The PDK used here is IHP SG13G2 with a modified .lib file: the timing, capacitance and power values were changed, while the .lef, .gds and wire RC files are unchanged. All results below are for the modified .lib, and differ from what the original PDK gives.

[src/rtl/intt_pkg.sv]
// Shared constants, state/mode types and the pair address helpers
// for the time-multiplexed Kyber inverse NTT sequencer.
package intt_pkg;

  localparam int         N           = 256;
  localparam int         LOG_N       = 8;
  localparam int         Q           = 3329;
  localparam int         F           = 3303;
  localparam int         NUM_LAYERS  = 7;
  localparam logic [2:0] SCALE_LAYER = 3'd7;

  typedef enum logic [1:0] {
    IDLE  = 2'd0,
    ISSUE = 2'd1,
    DRAIN = 2'd2,
    DONE  = 2'd3
  } state_e;

  typedef enum logic {
    MODE_BF    = 1'b0,
    MODE_SCALE = 1'b1
  } mode_e;

  // Distance between the two operands of a pair. The scale pass pairs
  // neighbours (2p, 2p+1), which behaves like a stride of 1.
  function automatic logic [7:0] pair_stride(input logic [2:0] layer);
    logic [7:0] stride;
    if (layer == SCALE_LAYER) begin
      stride = 8'd1;
    end else begin
      stride = 8'd2 << layer;
    end
    return stride;
  endfunction

  // Lower operand address: 2*len*g + o with g = p/len, o = p%len.
  // Since p = len*g + o this equals p + (p with the offset bits cleared).
  function automatic logic [7:0] pair_addr_a(input logic [6:0] p, input logic [2:0] layer);
    logic [7:0] pe;
    logic [7:0] mask;
    pe   = {1'b0, p};
    mask = pair_stride(layer) - 8'd1;
    return pe + (pe & ~mask);
  endfunction

endpackage

[src/rtl/intt_addr_gen.sv]
// Pair/zeta/layer counters and registered issue addresses for one
// inverse NTT run. Outputs describe the pair issued in the current cycle.
module intt_addr_gen
  import intt_pkg::*;
(
  input  logic       clk,
  input  logic       rst_n,
  input  logic       load_i,
  input  logic       step_i,
  input  logic       next_layer_i,
  input  logic       issue_next_i,
  output logic [6:0] p_o,
  output logic [2:0] layer_o,
  output logic [7:0] addr_a_o,
  output logic [7:0] addr_b_o,
  output logic [6:0] zeta_o,
  output logic       mode_o
);

  logic [6:0] p_q, p_d;
  logic [6:0] z_q, z_d;
  logic [2:0] layer_q, layer_d;
  logic [7:0] addr_a_q, addr_a_d;
  logic [7:0] addr_b_q, addr_b_d;
  logic [6:0] zeta_q, zeta_d;
  mode_e      mode_q, mode_d;
  logic [7:0] mask_s;
  logic       group_end_s;

  // Counter next state: restart a run, advance one pair, or open the next layer
  always_comb begin
    p_d         = p_q;
    z_d         = z_q;
    layer_d     = layer_q;
    mask_s      = pair_stride(layer_q) - 8'd1;
    group_end_s = (({1'b0, p_q} & mask_s) == mask_s);
    if (load_i) begin
      p_d     = 7'd0;
      z_d     = 7'd127;
      layer_d = 3'd0;
    end else if (step_i) begin
      // p wraps to 0 after pair 127, ready for the next pass
      p_d = p_q + 7'd1;
      if (group_end_s && (layer_q != SCALE_LAYER)) begin
        z_d = z_q - 7'd1;
      end else begin
        z_d = z_q;
      end
    end else if (next_layer_i) begin
      p_d     = 7'd0;
      layer_d = layer_q + 3'd1;
    end else begin
      p_d = p_q;
    end
  end

  // Issue fields for the next cycle; held while nothing is issued
  always_comb begin
    addr_a_d = addr_a_q;
    addr_b_d = addr_b_q;
    zeta_d   = zeta_q;
    mode_d   = MODE_BF;
    if (issue_next_i) begin
      addr_a_d = pair_addr_a(p_d, layer_d);
      addr_b_d = addr_a_d + pair_stride(layer_d);
      if (layer_d == SCALE_LAYER) begin
        zeta_d = 7'd0;
        mode_d = MODE_SCALE;
      end else begin
        zeta_d = z_d;
        mode_d = MODE_BF;
      end
    end else begin
      mode_d = MODE_BF;
    end
  end

  // Counter and issue-field registers
  always_ff @(posedge clk) begin
    if (!rst_n) begin
      p_q      <= 7'd0;
      z_q      <= 7'd0;
      layer_q  <= 3'd0;
      addr_a_q <= 8'd0;
      addr_b_q <= 8'd0;
      zeta_q   <= 7'd0;
      mode_q   <= MODE_BF;
    end else begin
      p_q      <= p_d;
      z_q      <= z_d;
      layer_q  <= layer_d;
      addr_a_q <= addr_a_d;
      addr_b_q <= addr_b_d;
      zeta_q   <= zeta_d;
      mode_q   <= mode_d;
    end
  end

  assign p_o      = p_q;
  assign layer_o  = layer_q;
  assign addr_a_o = addr_a_q;
  assign addr_b_o = addr_b_q;
  assign zeta_o   = zeta_q;
  assign mode_o   = mode_q;

endmodule

[src/rtl/intt_sequencer.sv]
// Inverse NTT sequencer: FSM over seven butterfly passes plus one scale
// pass, a drain gap between passes, and the write-back delay line that
// mirrors the butterfly unit latency.
module intt_sequencer
  import intt_pkg::*;
#(
  parameter int BF_LAT = 3,
  parameter int ADDR_W = 8
) (
  input  logic              clk,
  input  logic              rst_n,
  input  logic              start,
  output logic              busy,
  output logic              done,
  output logic              rd_en,
  output logic [ADDR_W-1:0] rd_addr_a,
  output logic [ADDR_W-1:0] rd_addr_b,
  output logic [6:0]        zeta_idx,
  output logic              mode,
  output logic [2:0]        layer,
  output logic              wr_en,
  output logic [ADDR_W-1:0] wr_addr_a,
  output logic [ADDR_W-1:0] wr_addr_b
);

  localparam logic [3:0] DRAIN_LAST = 4'(BF_LAT - 1);

  state_e     state_q, state_d;
  logic [3:0] drain_cnt_q, drain_cnt_d;
  logic       busy_q, done_q, rd_en_q;
  logic       load_s, step_s, next_layer_s;
  logic [6:0] p_s;

  logic [BF_LAT-1:0]             wb_vld_q;
  logic [BF_LAT-1:0][ADDR_W-1:0] wb_a_q;
  logic [BF_LAT-1:0][ADDR_W-1:0] wb_b_q;

  intt_addr_gen u_addr_gen (
    .clk          (clk),
    .rst_n        (rst_n),
    .load_i       (load_s),
    .step_i       (step_s),
    .next_layer_i (next_layer_s),
    .issue_next_i (state_d == ISSUE),
    .p_o          (p_s),
    .layer_o      (layer),
    .addr_a_o     (rd_addr_a),
    .addr_b_o     (rd_addr_b),
    .zeta_o       (zeta_idx),
    .mode_o       (mode)
  );

  // FSM next state and counter control; start is only honoured in IDLE
  always_comb begin
    state_d      = state_q;
    drain_cnt_d  = drain_cnt_q;
    load_s       = 1'b0;
    step_s       = 1'b0;
    next_layer_s = 1'b0;
    case (state_q)
      IDLE: begin
        if (start) begin
          state_d = ISSUE;
          load_s  = 1'b1;
        end else begin
          state_d = IDLE;
        end
      end
      ISSUE: begin
        step_s = 1'b1;
        if (p_s == 7'd127) begin
          state_d     = DRAIN;
          drain_cnt_d = 4'd0;
        end else begin
          state_d = ISSUE;
        end
      end
      DRAIN: begin
        // wait out the butterfly latency so the next pass reads fresh data
        if (drain_cnt_q == DRAIN_LAST) begin
          drain_cnt_d = 4'd0;
          if (layer == SCALE_LAYER) begin
            state_d = DONE;
          end else begin
            state_d      = ISSUE;
            next_layer_s = 1'b1;
          end
        end else begin
          drain_cnt_d = drain_cnt_q + 4'd1;
        end
      end
      DONE: begin
        state_d = IDLE;
      end
      default: begin
        state_d = IDLE;
      end
    endcase
  end

  // State register and registered status strobes
  always_ff @(posedge clk) begin
    if (!rst_n) begin
      state_q     <= IDLE;
      drain_cnt_q <= 4'd0;
      busy_q      <= 1'b0;
      done_q      <= 1'b0;
      rd_en_q     <= 1'b0;
    end else begin
      state_q     <= state_d;
      drain_cnt_q <= drain_cnt_d;
      busy_q      <= (state_d == ISSUE) || (state_d == DRAIN);
      done_q      <= (state_d == DONE);
      rd_en_q     <= (state_d == ISSUE);
    end
  end

  // Write-back delay line: replays each issue BF_LAT cycles later
  always_ff @(posedge clk) begin
    if (!rst_n) begin
      wb_vld_q <= '0;
      wb_a_q   <= '0;
      wb_b_q   <= '0;
    end else begin
      wb_vld_q[0] <= rd_en_q;
      wb_a_q[0]   <= rd_addr_a;
      wb_b_q[0]   <= rd_addr_b;
      for (int i = 1; i < BF_LAT; i++) begin
        wb_vld_q[i] <= wb_vld_q[i-1];
        wb_a_q[i]   <= wb_a_q[i-1];
        wb_b_q[i]   <= wb_b_q[i-1];
      end
    end
  end

  assign busy      = busy_q;
  assign done      = done_q;
  assign rd_en     = rd_en_q;
  assign wr_en     = wb_vld_q[BF_LAT-1];
  assign wr_addr_a = wb_a_q[BF_LAT-1];
  assign wr_addr_b = wb_b_q[BF_LAT-1];

endmodule

[config.mk]
export PLATFORM = ihp-sg13g2
export DESIGN_NAME = intt_sequencer
export DESIGN_NICKNAME = d
export VERILOG_FILES = /design/src/rtl/intt_pkg.sv /design/src/rtl/intt_addr_gen.sv /design/src/rtl/intt_sequencer.sv
export SDC_FILE = /design/constraint.sdc
export NUM_CORES = 1
export LEC_CHECK = 0
export ABC_CLOCK_PERIOD_IN_PS = 2950
export BUFFER_PORTS_ARGS = -buffer_cell sg13g2_buf_4
export CAP_MARGIN = 20
export CORE_MARGIN = 24
export CORE_UTILIZATION = 30
export DETAILED_ROUTE_END_ITERATION = 10
export LIB_FILES = /design/modified/sg13g2_stdcell_typ_1p20V_25C.lib
export PLACE_DENSITY = 0.54
export SLEW_MARGIN = 10
export SYNTH_ARGS = -nofsm -noshare
export SYNTH_HDL_FRONTEND = slang
export SYNTH_SLANG_ARGS = --single-unit
export TNS_END_PERCENT = 10
[constraint.sdc]
create_clock -name clk -period 2.95 [get_ports clk]
set_input_delay 0.295 -clock clk [delete_from_list [all_inputs] [get_ports clk]]
set_output_delay 0.295 -clock clk [all_outputs]
set_load 0.02 [all_outputs]
[ihp-sg13g2_excerpts/config.mk]
# Excerpt of ihp-sg13g2/config.mk
# The design's config.mk overrides what is set with ?=.
export DONT_USE_CELLS += \
sg13g2_lgcp_1 \
sg13g2_sighold \
sg13g2_slgcp_1 \
sg13g2_dfrbp_2
export IO_PLACER_V ?= Metal2
export IO_PLACER_H ?= Metal3
export MIN_ROUTING_LAYER    ?= Metal2
export MAX_ROUTING_LAYER    ?= Metal5
[ihp-sg13g2_excerpts/tech.lef]
# Excerpt of ihp-sg13g2/lef/sg13g2_tech.lef
LAYER Metal2
  TYPE ROUTING ;
  DIRECTION VERTICAL ;
  PITCH 0.48 ;
  WIDTH 0.20 ;
END Metal2
LAYER Metal3
  TYPE ROUTING ;
  DIRECTION HORIZONTAL ;
  PITCH 0.42 ;
  WIDTH 0.20 ;
END Metal3
LAYER Metal4
  TYPE ROUTING ;
  DIRECTION VERTICAL ;
  PITCH 0.48 ;
  WIDTH 0.20 ;
END Metal4
LAYER Metal5
  TYPE ROUTING ;
  DIRECTION HORIZONTAL ;
  PITCH 0.42 ;
  WIDTH 0.20 ;
END Metal5
# Excerpt of ihp-sg13g2/lef/sg13g2_stdcell.lef
SITE CoreSite
  CLASS CORE ;
  SIZE 0.48 BY 3.78 ;
END CoreSite
[ihp-sg13g2_excerpts/setRC.tcl]
# Excerpt of ihp-sg13g2/setRC.tcl
# kohm/um and pF/um, for estimates until the routed wires are extracted.
set_layer_rc -layer Metal2 -resistance 2.53519E-03 -capacitance 1.69121E-04
set_layer_rc -layer Metal3 -resistance 1.54329E-03 -capacitance 1.82832E-04
set_layer_rc -layer Metal4 -resistance 6.31424E-04 -capacitance 1.66454E-04
set_layer_rc -layer Metal5 -resistance 6.84051E-04 -capacitance 8.57431E-05
set_wire_rc -signal -resistance 2.07259E-03 -capacitance 1.73072E-04
set_wire_rc -clock -resistance 2.48603E-03 -capacitance 1.44812E-04
[ihp-sg13g2_excerpts/modified/cells.lib]
/* Modified .lib (not the original IHP SG13G2 values) */
/* Excerpt of the modified library that the flow read. It holds, for a selection of cell families,
   the type with the most total area after synthesis. It also covers part of the worst setup path
   after layout. Delay tables are given for some arcs of that path, cut to the rows and columns near
   its slews and loads. Of an arc's conditions, only those that set its delay on the path are kept.
   The other tables are samples, cut to their first index points. Other cells, attributes and tables
   are omitted. */
/* /design/modified/sg13g2_stdcell_typ_1p20V_25C.lib (modified) */
library (sg13g2_stdcell_typ_1p20V_25C) {
  delay_model : table_lookup;
  capacitive_load_unit (1,pf);
  leakage_power_unit : "1pW";
  time_unit : "1ns";
  voltage_unit : "1V";
  nom_voltage : 1.2;
  power_lut_template (POWER_7x7ds1) {
    variable_1 : input_transition_time;
    variable_2 : total_output_net_capacitance;
  }
  lu_table_template (TIMING_DELAY_7x7ds1) {
    variable_1 : input_net_transition;
    variable_2 : total_output_net_capacitance;
  }
  power_lut_template (passive_POWER_7x1ds1) {
    variable_1 : input_transition_time;
  }
  cell (sg13g2_a21oi_1) {
    area : 9.072;
    cell_leakage_power : 130.504;
    pin (Y) {
      direction : "output";
      function : "!((A1*A2)+B1)";
      timing () {
        related_pin : "A1";
        timing_sense : negative_unate;
        timing_type : combinational;
        cell_rise (TIMING_DELAY_7x7ds1) {
          index_1 ("0.0186, 0.0966, 0.174");
          index_2 ("0.001, 0.0234, 0.039");
          values ( \
            "0.045972, 0.175129, 0.263361", \
            "0.0711948, 0.206939, 0.295587", \
            "0.0850019, 0.233683, 0.323459" \
          );
        }
      }
    }
    pin (A1) {
      direction : "input";
      capacitance : 0.00370712;
    }
    pin (A2) {
      direction : "input";
      capacitance : 0.00375087;
    }
    pin (B1) {
      direction : "input";
      capacitance : 0.0035403;
    }
  }
  cell (sg13g2_and2_1) {
    area : 9.072;
    cell_leakage_power : 205.039;
    pin (X) {
      direction : "output";
      function : "(A*B)";
      internal_power () {
        related_pin : "B";
        rise_power (POWER_7x7ds1) {
          index_1 ("0.0186, 0.0966, 0.174");
          index_2 ("0.001, 0.0234");
          values ( \
            "0.0100918, 0.0106115", \
            "0.00977339, 0.0102387", \
            "0.00971539, 0.0101032" \
          );
        }
      }
    }
    pin (A) {
      direction : "input";
      capacitance : 0.00287309;
    }
    pin (B) {
      direction : "input";
      capacitance : 0.00286582;
    }
  }
  cell (sg13g2_and3_1) {
    area : 12.7008;
    pin (X) {
      direction : "output";
      function : "(A*B*C)";
      timing () {
        related_pin : "C";
        timing_sense : positive_unate;
        timing_type : combinational;
        cell_fall (TIMING_DELAY_7x7ds1) {
          index_1 ("0.174, 0.3294");
          index_2 ("0.0234, 0.039");
          values ( \
            "0.223615, 0.26453", \
            "0.27141, 0.312343" \
          );
        }
      }
    }
    pin (A) {
      direction : "input";
      capacitance : 0.00286536;
    }
    pin (B) {
      direction : "input";
      capacitance : 0.00284128;
    }
    pin (C) {
      direction : "input";
      capacitance : 0.0028504;
    }
  }
  cell (sg13g2_buf_1) {
    area : 7.2576;
    cell_leakage_power : 114.73;
    pin (X) {
      direction : "output";
      function : "A";
      timing () {
        related_pin : "A";
        timing_sense : positive_unate;
        timing_type : combinational;
        cell_rise (TIMING_DELAY_7x7ds1) {
          index_1 ("0.0966, 0.174, 0.3294, 0.6408");
          index_2 ("0.001, 0.0234, 0.039");
          values ( \
            "0.0929312, 0.167135, 0.21602", \
            "0.116243, 0.191272, 0.240064", \
            "0.148857, 0.227028, 0.275728", \
            "0.192703, 0.278889, 0.327171" \
          );
        }
      }
    }
    pin (A) {
      direction : "input";
      capacitance : 0.00185598;
    }
  }
  cell (sg13g2_dfrbpq_1) {
    area : 48.9888;
    cell_leakage_power : 663.671;
    pin (Q) {
      direction : "output";
      function : "IQ";
      timing () {
        related_pin : "CLK";
        timing_sense : non_unate;
        timing_type : rising_edge;
        cell_rise (TIMING_DELAY_7x7ds1) {
          index_1 ("0.0186, 0.0966");
          index_2 ("0.001, 0.0234, 0.039");
          values ( \
            "0.189138, 0.268083, 0.320495", \
            "0.234598, 0.314239, 0.366792" \
          );
        }
      }
    }
    pin (CLK) {
      direction : "input";
      capacitance : 0.0026035;
      internal_power () {
        rise_power (passive_POWER_7x1ds1) {
          index_1 ("0.0186, 0.0966");
          values ( \
            "0.0115991, 0.0111935" \
          );
        }
      }
    }
    pin (D) {
      direction : "input";
      capacitance : 0.00133444;
    }
    pin (RESET_B) {
      direction : "input";
      capacitance : 0.00478146;
    }
    ff (IQ,IQN) {
      clear : "RESET_B'";
      clocked_on : "CLK";
      next_state : "D";
    }
  }
  cell (sg13g2_inv_1) {
    area : 5.4432;
    cell_leakage_power : 52.2927;
    pin (Y) {
      direction : "output";
      function : "!(A)";
      timing () {
        related_pin : "A";
        timing_sense : negative_unate;
        timing_type : combinational;
        cell_rise (TIMING_DELAY_7x7ds1) {
          index_1 ("0.0186, 0.0966");
          index_2 ("0.001, 0.0234, 0.039");
          values ( \
            "0.0176856, 0.0730113, 0.110198", \
            "0.0342567, 0.109546, 0.148214" \
          );
        }
      }
    }
    pin (A) {
      direction : "input";
      capacitance : 0.00298215;
    }
  }
  cell (sg13g2_mux2_1) {
    area : 18.144;
    cell_leakage_power : 221.705;
    pin (X) {
      direction : "output";
      function : "(!S*A0)+(S*A1)";
      timing () {
        related_pin : "S";
        timing_sense : negative_unate;
        timing_type : combinational;
        when : "(A0 * !A1)";
        cell_fall (TIMING_DELAY_7x7ds1) {
          index_1 ("0.0966, 0.174");
          index_2 ("0.001, 0.0234, 0.039");
          values ( \
            "0.20983, 0.290356, 0.33458", \
            "0.235785, 0.316167, 0.360572" \
          );
        }
      }
    }
    pin (A0) {
      direction : "input";
      capacitance : 0.00244688;
    }
    pin (A1) {
      direction : "input";
      capacitance : 0.00253846;
    }
    pin (S) {
      direction : "input";
      capacitance : 0.00444427;
    }
  }
  cell (sg13g2_nand3_1) {
    area : 9.072;
    cell_leakage_power : 136.008;
    pin (Y) {
      direction : "output";
      function : "!(A*B*C)";
      timing () {
        related_pin : "A";
        timing_sense : negative_unate;
        timing_type : combinational;
        cell_fall (TIMING_DELAY_7x7ds1) {
          index_1 ("0.0186, 0.0966, 0.174");
          index_2 ("0.0234, 0.039, 0.0648");
          values ( \
            "0.162219, 0.245975, 0.384222", \
            "0.195373, 0.279607, 0.418182", \
            "0.227096, 0.312997, 0.451831" \
          );
        }
      }
    }
    pin (A) {
      direction : "input";
      capacitance : 0.0024478;
    }
    pin (B) {
      direction : "input";
      capacitance : 0.00255807;
    }
    pin (C) {
      direction : "input";
      capacitance : 0.00253229;
    }
  }
  cell (sg13g2_nor2_1) {
    area : 7.2576;
    cell_leakage_power : 70.485;
    pin (Y) {
      direction : "output";
      function : "!(A+B)";
    }
    pin (A) {
      direction : "input";
      capacitance : 0.00377044;
    }
    pin (B) {
      direction : "input";
      capacitance : 0.00361963;
    }
  }
  cell (sg13g2_nor2b_2) {
    area : 12.7008;
    pin (Y) {
      direction : "output";
      function : "!(A+!B_N)";
      timing () {
        related_pin : "B_N";
        timing_sense : positive_unate;
        timing_type : combinational;
        cell_rise (TIMING_DELAY_7x7ds1) {
          index_1 ("0.0186, 0.0966, 0.174");
          index_2 ("0.001, 0.0468, 0.078");
          values ( \
            "0.10291, 0.280316, 0.397952", \
            "0.152725, 0.330286, 0.448295", \
            "0.185797, 0.364397, 0.48236" \
          );
        }
      }
    }
    pin (A) {
      direction : "input";
      capacitance : 0.00703285;
    }
    pin (B_N) {
      direction : "input";
      capacitance : 0.00332378;
    }
  }
  cell (sg13g2_o21ai_1) {
    area : 9.072;
    cell_leakage_power : 162.099;
    pin (Y) {
      direction : "output";
      function : "!((A1+A2)*B1)";
      timing () {
        related_pin : "A2";
        timing_sense : negative_unate;
        timing_type : combinational;
        cell_rise (TIMING_DELAY_7x7ds1) {
          index_1 ("0.0186, 0.0966, 0.174");
          index_2 ("0.001, 0.0234");
          values ( \
            "0.0672564, 0.248819", \
            "0.101082, 0.289791", \
            "0.124823, 0.329814" \
          );
        }
      }
      internal_power () {
        related_pin : "B1";
        rise_power (POWER_7x7ds1) {
          index_1 ("0.0186, 0.0966, 0.174");
          index_2 ("0.001, 0.0234, 0.039");
          values ( \
            "0.00157079, 0.00204713, 0.00204006", \
            "0.00142854, 0.00182821, 0.00186435", \
            "0.00156606, 0.00169404, 0.00182051" \
          );
        }
      }
    }
    pin (A1) {
      direction : "input";
      capacitance : 0.0028321;
    }
    pin (A2) {
      direction : "input";
      capacitance : 0.0028061;
    }
    pin (B1) {
      direction : "input";
      capacitance : 0.00269609;
    }
  }
  cell (sg13g2_or3_1) {
    area : 12.7008;
    cell_leakage_power : 184.104;
    pin (X) {
      direction : "output";
      function : "(A+B+C)";
      timing () {
        related_pin : "A";
        timing_sense : positive_unate;
        timing_type : combinational;
        cell_rise (TIMING_DELAY_7x7ds1) {
          index_1 ("0.0186, 0.0966, 0.174");
          index_2 ("0.001, 0.0234");
          values ( \
            "0.0684298, 0.140129", \
            "0.111769, 0.183886", \
            "0.141233, 0.214508" \
          );
        }
      }
    }
    pin (A) {
      direction : "input";
      capacitance : 0.00225698;
    }
    pin (B) {
      direction : "input";
      capacitance : 0.00219904;
    }
    pin (C) {
      direction : "input";
      capacitance : 0.00209068;
    }
  }
  cell (sg13g2_tiehi) {
    area : 7.2576;
    cell_leakage_power : 55.7435;
    pin (L_HI) {
      direction : "output";
      function : "1";
    }
  }
  cell (sg13g2_xnor2_1) {
    area : 14.5152;
    cell_leakage_power : 186.976;
    pin (Y) {
      direction : "output";
      function : "!(A^B)";
      timing () {
        related_pin : "A";
        timing_sense : non_unate;
        timing_type : combinational;
        cell_rise (TIMING_DELAY_7x7ds1) {
          index_1 ("0.0186, 0.0966");
          index_2 ("0.001, 0.0234, 0.039");
          values ( \
            "0.0533082, 0.182687, 0.27082", \
            "0.080299, 0.214211, 0.302701" \
          );
        }
      }
    }
    pin (A) {
      direction : "input";
      capacitance : 0.00539692;
    }
    pin (B) {
      direction : "input";
      capacitance : 0.00488478;
    }
  }
}
# results with the modified .lib
# --- Yosys cells after proc, flatten, opt, wreduce, memory -nomap -nowiden ---
# Index checks and enable logic that the tools add are counted.
totals:
  regBits: 101
  in_bits: 3
  elab_cells: 79
op_classes:
  add_sub_neg: 8
  eq_ne: 13
  shifts: 2
  muxes: 28
  bitwise_logic: 3
  reduce_logical: 6
op_table:
  columns: ["cell", "n"]
  rows:
  - ["7-bit 2-to-1 mux", 7]
  - ["8-bit 2-to-1 mux", 3]
  - ["7-bit by 8-bit AND with 8-bit output", 2]
  - ["2-bit by 3-bit left shift with 8-bit output, first input constant", 2]
  - ["8-bit by 1-bit subtractor with 8-bit output, second input constant", 2]
  - ["3-bit 2-to-1 mux", 3]
  - ["7-bit by 8-bit adder with 8-bit output", 1]
  - ["8-bit adder", 1]
  - ["2-bit == test, second input constant", 4]
  - ["8-bit == test", 1]
  - ["1-bit 2-to-1 mux", 8]
  - ["4-bit 2-to-1 mux", 2]
  - ["8-bit inverter", 1]
  - ["2-bit case mux with 4 select lines", 1]
  - ["4-bit case mux with 2 select lines", 1]
  - ["7-bit by 1-bit adder with 7-bit output, second input constant", 1]
  - ["7-bit == test, second input constant", 1]
  - ["7-bit by 1-bit subtractor with 7-bit output, second input constant", 1]
  - ["3-bit == test, second input constant", 2]
  - ["2-bit 2-to-1 mux", 3]
  - ["4-bit by 1-bit adder with 4-bit output, second input constant", 1]
  - ["2-bit by 1-bit == test with 1-bit output, second input constant", 2]
  - ["4-bit by 2-bit == test with 1-bit output, second input constant", 1]
  - ["2-bit AND reduction", 2]
  - ["other kinds (7)", 7]

# --- Longest topological paths before layout ---
logic_depth:
  depth_word: 15
  depth_mapped: 9

# --- Cells and area by module ---
# Synthesis repeated with hierarchy kept, for this count alone.
hier_totals:
  hier_cells: 445
  area_unflattened_um2: 8202.5
by_module_without_submodules:
  columns: ["module", "n_inst", "cells_each", "area_each_um2", "seq_area_each_um2"]
  rows:
  - ["intt_addr_gen", 1, 265, 4187.3, 2008.5]
  - ["intt_sequencer", 1, 180, 4015.2, 2939.3]

# --- Worst setup path after synthesis ---
# OpenSTA, ideal clock, no wires.
synth_timing:
  path_type: "flip-flop to flip-flop"
  from: "register u_addr_gen.layer_q[1], in the netlist u_addr_gen.layer_o[1]"
  to: "register u_addr_gen.zeta_q[3], in the netlist u_addr_gen.zeta_o[3]"
  setup_time_ns: 0.157
  arrival_time_ns: 1.386
  required_ns: 2.793
  slack_ns: 1.407
  stages_incl_launch_ff: 9
  path_buffers: 2
  path_cell_list: "dfrbpq_1 > or2_1 > buf_2 > a221oi_1 > o21ai_1 > buf_2 > nor4_1 > mux2_1 > o21ai_1"
synth_between:
  elab_chain_cells: 10
synth_lines:
  columns: ["element", "line", "text"]
  rows:
  - ["start, declared", "intt_addr_gen.sv:22", "logic [2:0] layer_q, layer_d;"]
  - ["start signal, assigned", "intt_addr_gen.sv:91", "layer_q <= layer_d;"]
  - ["2-bit by 3-bit left shift with 8-bit output or 3-bit == test (tied branches)", "intt_pkg.sv:31, intt_pkg.sv:28, intt_sequencer.sv:82", null]
  - ["8-bit 2-to-1 mux", "intt_pkg.sv:28", "if (layer == SCALE_LAYER) begin"]
  - ["8-bit by 1-bit subtractor with 8-bit output", "intt_addr_gen.sv:35", "mask_s = pair_stride(layer_q) - 8'd1;"]
  - ["7-bit by 8-bit AND with 8-bit output", "intt_addr_gen.sv:36", "group_end_s = (({1'b0, p_q} & mask_s) == mask_s);"]
  - ["8-bit == test", "intt_addr_gen.sv:36", null]
  - ["1-bit logical AND", "intt_addr_gen.sv:44", "if (group_end_s && (layer_q != SCALE_LAYER)) begin"]
  - ["7-bit 2-to-1 mux", "intt_addr_gen.sv:44", null]
  - ["7-bit 2-to-1 mux", "intt_addr_gen.sv:41", "end else if (step_i) begin"]
  - ["7-bit 2-to-1 mux", "intt_addr_gen.sv:37", "if (load_i) begin"]
  - ["7-bit 2-to-1 mux", "intt_addr_gen.sv:66", "if (layer_d == SCALE_LAYER) begin"]
  - ["end signal, assigned", "intt_addr_gen.sv:94", "zeta_q <= zeta_d;"]
  - ["end, declared", "intt_addr_gen.sv:25", "logic [6:0] zeta_q, zeta_d;"]
# Several ways; a longest one is shown, not always the timed one.
# A chain may end at the register's enable or synchronous reset.

# --- Final worst setup path ---
layout_timing:
  from: "register state_q[1]"
  to: "register u_addr_gen.addr_b_q[3], in the netlist u_addr_gen.addr_b_o[3]"
layout_between:
  elab_chain_cells: 13
layout_lines:
  columns: ["element", "line", "text"]
  rows:
  - ["start, declared", "intt_sequencer.sv:28", "state_e state_q, state_d;"]
  - ["start signal, assigned", "intt_sequencer.sv:110", "state_q <= state_d;"]
  - ["2-bit == test", "intt_sequencer.sv:60", "case (state_q)"]
  - ["1-bit 2-to-1 mux", "intt_sequencer.sv:60", null]
  - ["3-bit 2-to-1 mux", "intt_addr_gen.sv:49", "end else if (next_layer_i) begin"]
  - ["3-bit 2-to-1 mux", "intt_addr_gen.sv:41", null]
  - ["3-bit 2-to-1 mux", "intt_addr_gen.sv:37", null]
  - ["2-bit by 3-bit left shift with 8-bit output or 3-bit == test (tied branches)", "intt_pkg.sv:31, intt_pkg.sv:28", null]
  - ["8-bit 2-to-1 mux", "intt_pkg.sv:28", null]
  - ["8-bit 2-to-1 mux", "intt_addr_gen.sv:63", "if (issue_next_i) begin"]
  - ["8-bit by 1-bit subtractor with 8-bit output", "intt_pkg.sv:42", "mask = pair_stride(layer) - 8'd1;"]
  - ["8-bit inverter", "intt_pkg.sv:43", "return pe + (pe & ~mask);"]
  - ["7-bit by 8-bit AND with 8-bit output", "intt_pkg.sv:43", null]
  - ["7-bit by 8-bit adder with 8-bit output", "intt_pkg.sv:43", null]
  - ["8-bit adder", "intt_addr_gen.sv:65", "addr_b_d = addr_a_d + pair_stride(layer_d);"]
  - ["end signal, assigned", "intt_addr_gen.sv:93", "addr_b_q <= addr_b_d;"]
  - ["end, declared", "intt_addr_gen.sv:24", "logic [7:0] addr_b_q, addr_b_d;"]
# Several ways; a longest one is shown, not always the timed one. The select of a mux whose other input is x is not followed.

# --- Use of the excerpt's cells after synthesis ---
synth_cells_by_type:
  columns: ["lib_cell", "n", "total_area_um2"]
  rows:
  - ["dfrbpq_1", 101, 4947.9]
  - ["and2_1", 58, 526.2]
  - ["o21ai_1", 37, 335.7]
  - ["nor2_1", 40, 290.3]
  - ["a21oi_1", 29, 263.1]
  - ["buf_1", 32, 232.2]
  - ["mux2_1", 10, 181.4]
  - ["nand3_1", 18, 163.3]
  - ["and3_1", 7, 88.9]
  - ["inv_1", 15, 81.6]
  - ["or3_1", 6, 76.2]
  - ["nor2b_2", 3, 38.1]
  - ["xnor2_1", 1, 14.5]
  - ["tiehi", 1, 7.3]
  - ["types not in the excerpt (20)", 92, 981.5]
  - ["total", 450, 8228.2]

# --- Cell delays on the worst setup path of the routed design ---
# Loads are pin plus wire capacitance. Wire resistance can move a delay away from a plain table lookup.
layout_path_start:
  path_type: "flip-flop to flip-flop"
  launch_clock_arrival_ns: 0.3073
layout_path_arcs:
  columns: ["lib_cell", "arc", "edge_in_out", "input_wire_delay_ns", "in_slew_ns", "fanout", "output_load_pF", "arc_delay_ns", "t_out_ns"]
  rows:
  - ["dfrbpq_1", "CLK->Q", "rise->rise", 0.0000, 0.0328, 6, 0.0266, 0.2873, 0.5946]
  - ["nor2b_2", "B_N->Y", "rise->rise", 0.0002, 0.1378, 5, 0.0165, 0.2304, 0.8251]
  - ["nand3_1", "A->Y", "rise->fall", 0.0002, 0.1239, 7, 0.0342, 0.2650, 1.0903]
  - ["and3_1", "C->X", "fall->fall", 0.0004, 0.2691, 6, 0.0380, 0.2908, 1.3815]
  - ["nor2_2", "B->Y", "fall->rise", 0.0005, 0.1446, 7, 0.0299, 0.2241, 1.6061]
  - ["buf_1", "A->X", "rise->rise", 0.0002, 0.1970, 8, 0.0350, 0.2326, 1.8389]
  - ["mux2_1", "S->X", "rise->fall", 0.0002, 0.1665, 1, 0.0035, 0.2423, 2.0814]
  - ["o21ai_1", "A2->Y", "fall->rise", 0.0000, 0.0451, 1, 0.0033, 0.0977, 2.1791]
layout_capture:
  arrival_time_ns: 2.1791
  required_ns: 3.0957
  slack_ns: 0.9166

# results with the modified .lib
==> impl_results.md <==
- DR vias: 3,350
- Failing checks: fanout limit
- Synth top area cells: dfrbpq_1 60%, and2_1 6.4%, o21ai_1 4.1%, nor2_1 3.5%, a21oi_1 3.2%
- Setup Buffers After CTS: 0
- Max Cap Viol: 0
- Max Slew Vio Count: 0
- CTS Sinks: 101
- Maximum vdd drop: 2.223 mV
- Finished Layout Cells: 610
- DIE HEIGHT: 213.6 um
- Final Hold Viols: 0
- Post-DRT Antenna Nets: 0
- Post-synthesis sequential area ratio: 0.6013
- Clk_skew: 0.003183 ns
- Pwr Total: 3.600 mW
- Hold Path Class: in -> reg
- Seq cells post-synth: 101
- Starting Density: 0.3057
- Die Area: 0.04563 sq mm
- RSZ-0062 raised after global routing: false
- Rows: 43
- Nets: 604
- Worst Setup EP: u_addr_gen.addr_b_o[3]
- Period utilization: 0.6893
- Status: complete, but fails checks
- Setup Crit Path Kind: reg -> reg
- Critical Path RT: 3.10 ns
- Die Width: 213.6 um
- Vias in the first global route: 3,407
- Detail Placement HPWL: 11,130 um
- Resize count post-CTS: 0
- Clk Latency, worst-skew pair: 0.31 ns
- Worst-margin pin slew: 0.4628 ns
- Area share of the largest cell type after synthesis: 0.6013
- R2r setup slk: 0.92 ns
- Netlist cell types: 34
- Maximum clock frequency: 491.8 MHz
- TritonRoute pass-1 iters: 4
- R2R depth: 7
- CTS Buf Count: 17
- Worst Setup Start Kind: register
- Final Critical Period: 2.033 ns
- Post-CTS Hold Buffers: 0
- Worst reg2reg path endpoint: u_addr_gen.addr_b_o[3]
- Inst Count DP: 582
- First-pass GRT wire length: 22,430 um
- Core area: 0.02692 sq mm
- CTS tree: built
- H-tree depth: 4
- Antenna violations before repair: 0
- WHS: 0.2269 ns
- Area growth, synth to finish: 25.36%
- Largest net degree at the start of global routing: 17
- Synth area leader: dfrbpq_1
- Clock Pin Slew Worst Setup and Hold Paths: 0.04 ns
- Io pins: 50
- Worst Path Arrival: 2.18 ns
- Clock buffer depth: 2
- GRT Total Usage: 0.04419
- Vias per cell: 5.492
- Most frequent cells in the layout: 101 x dfrbpq_1, 101 x tiehi, 58 x and2_1, 49 x buf_4, 40 x nor2_1
- Gr ovfl total: 0
- # port buffers: 49
- P_leak: 1080 nW
- Crit end category: register
- Mean Syn Cell Area: 18.29 sq um
- Post-DR wirelength/cell: 23.62 um
- R2R Path Start: state_q[1]
- Setup violators final: 0
- Relative slew slack: 0.8154
- Synth Warn #: 1
- Top_reg_cell synth: dfrbpq_1
- Setup TNS: 0 ns
- FILL cells: 1,665
- Placer Congestion: 0.5227
- Slowest CP cell: dfrbpq_1
- Layout cell share with drive strength beyond 1: 0.1262
- Power density over the cells: 349.0 mW/mm^2
- Syn Std Cell Area: 0.008228 sq mm
- DRT Wirelength: 14,410 um
- Critical Path Max Stage Delay: 0.29 ns
- DRC: 0
- Maximum fanout along the worst path: 8
- Crit. Startpoint: state_q[1]
- Initial DRC Count: 214
- Syn Inst Count: 450
- Antenna diodes: 0
- N_taps: 0
- Worst path cell trace: nor2b_2, nand3_1, and3_1, nor2_2, buf_1, mux2_1, o21ai_1
- Root cell of the clock tree: buf_8
- Max-fanout violation count: 1
==> critical path, delay by kind of cell (launching register included) <==
family	cells	cell delay [ns]
simple gates	4	1.01
flops	1	0.29
mux	1	0.24
buf+inv	1	0.23
compound gates	1	0.10
==> metal layers <==
layer   up-vias  wire length (um)  GRT usage  share of wire
Metal1     1812                 -          -              -
Metal2     1470              7451     0.1120           0.52
Metal3       68              6504    0.06937           0.45
Metal4        0               453          0          0.031
Metal5        -                 0          0              0
==> cell usage after synthesis, types with 4 or more instances <==
cell	n
and2_1	58
mux2_1	10
dfrbpq_1	101
inv_1	15
a21o_1	6
nand2_1	17
and3_1	7
a221oi_1	8
o21ai_1	37
nand3b_1	4
or3_1	6
buf_2	8
nand3_1	18
or2_1	4
a21oi_1	29
nor4_1	6
nor3_1	8
nand4_1	8
buf_1	32
nor2_1	40
==> registers in the layout, summed over array words and instances (netlist names) <==
signal	flops
wr_addr_b	8
wb_vld_q	3
state_q	2
drain_cnt_q	4
busy	1
wr_addr_a	8
u_addr_gen.p_o	7
done	1
u_addr_gen.addr_a_o	8
rd_en	1
u_addr_gen.layer_o	3
wb_b_q	16
u_addr_gen.addr_b_o	8
u_addr_gen.mode_o	1
wb_a_q	16
u_addr_gen.zeta_o	7
u_addr_gen.z_q	7
==> worst min path at each step <==
stage,slack [ns],cells past startpoint,from,endpoint
after floorplan,0.30,1,wb_a_q[2],wb_a_q[10]
after global placement,0.30,1,wb_b_q[7],wb_b_q[15]
after detailed placement,0.31,1,wb_b_q[0],wb_b_q[8]
after CTS,0.22,3,rst_n,u_addr_gen.addr_b_o[1]
after global routing,0.22,3,rst_n,u_addr_gen.addr_b_o[1]
final,0.23,3,rst_n,u_addr_gen.addr_b_o[1]
==> cells by family (layout without fill, tap and decap cells) <==
logic type / count (synthesis) / after routing / synth area share
other: 1 / 101 / 0.0008820
muxes: 10 / 10 / 0.02205
buffers and inverters: 58 / 118 / 0.05226
xor gates and xnor gates: 1 / 1 / 0.001764
DFF: 101 / 101 / 0.6013
and+or+nand+nor: 195 / 195 / 0.2198
AOI/OAI and AO/OA: 84 / 84 / 0.1019
==> per-stage QoR <==
step | instance area (sq um) | setup WS (ns) | utilization
final | 10310 | 0.9166 | 0.3832
after global routing | 10310 | 0.7836 | 0.3832
after CTS | 10310 | 0.9473 | 0.3832
after detailed placement | 9506 | 0.9530 | 0.3532
after global placement | 9506 | 1.031 | 0.3532
after floorplan | 8954 | 1.407 | -
==> report_power, final <==
group	total, mW	switching, mW	internal (mW)
clock network	1.42	0.374	1.04
registers	2.02	0.0180	2.00
logic	0.163	0.0937	0.0689
==> layout make-up <==
| cell class | instances | area [sq um] | share of cell area |
|---|---|---|---|
| flip-flops and latches | 101 | 4948 | 0.4797 |
| multi-input cells | 290 | 2843 | 0.2756 |
| repair buffers | 75 | 899.9 | 0.08725 |
| clock buffers | 17 | 749.3 | 0.07265 |
| tie cells | 101 | 733.0 | 0.07106 |
| inverters | 15 | 81.65 | 0.007916 |
| clock inverters | 11 | 59.88 | 0.005805 |
Power figures use the tool's default switching activity.
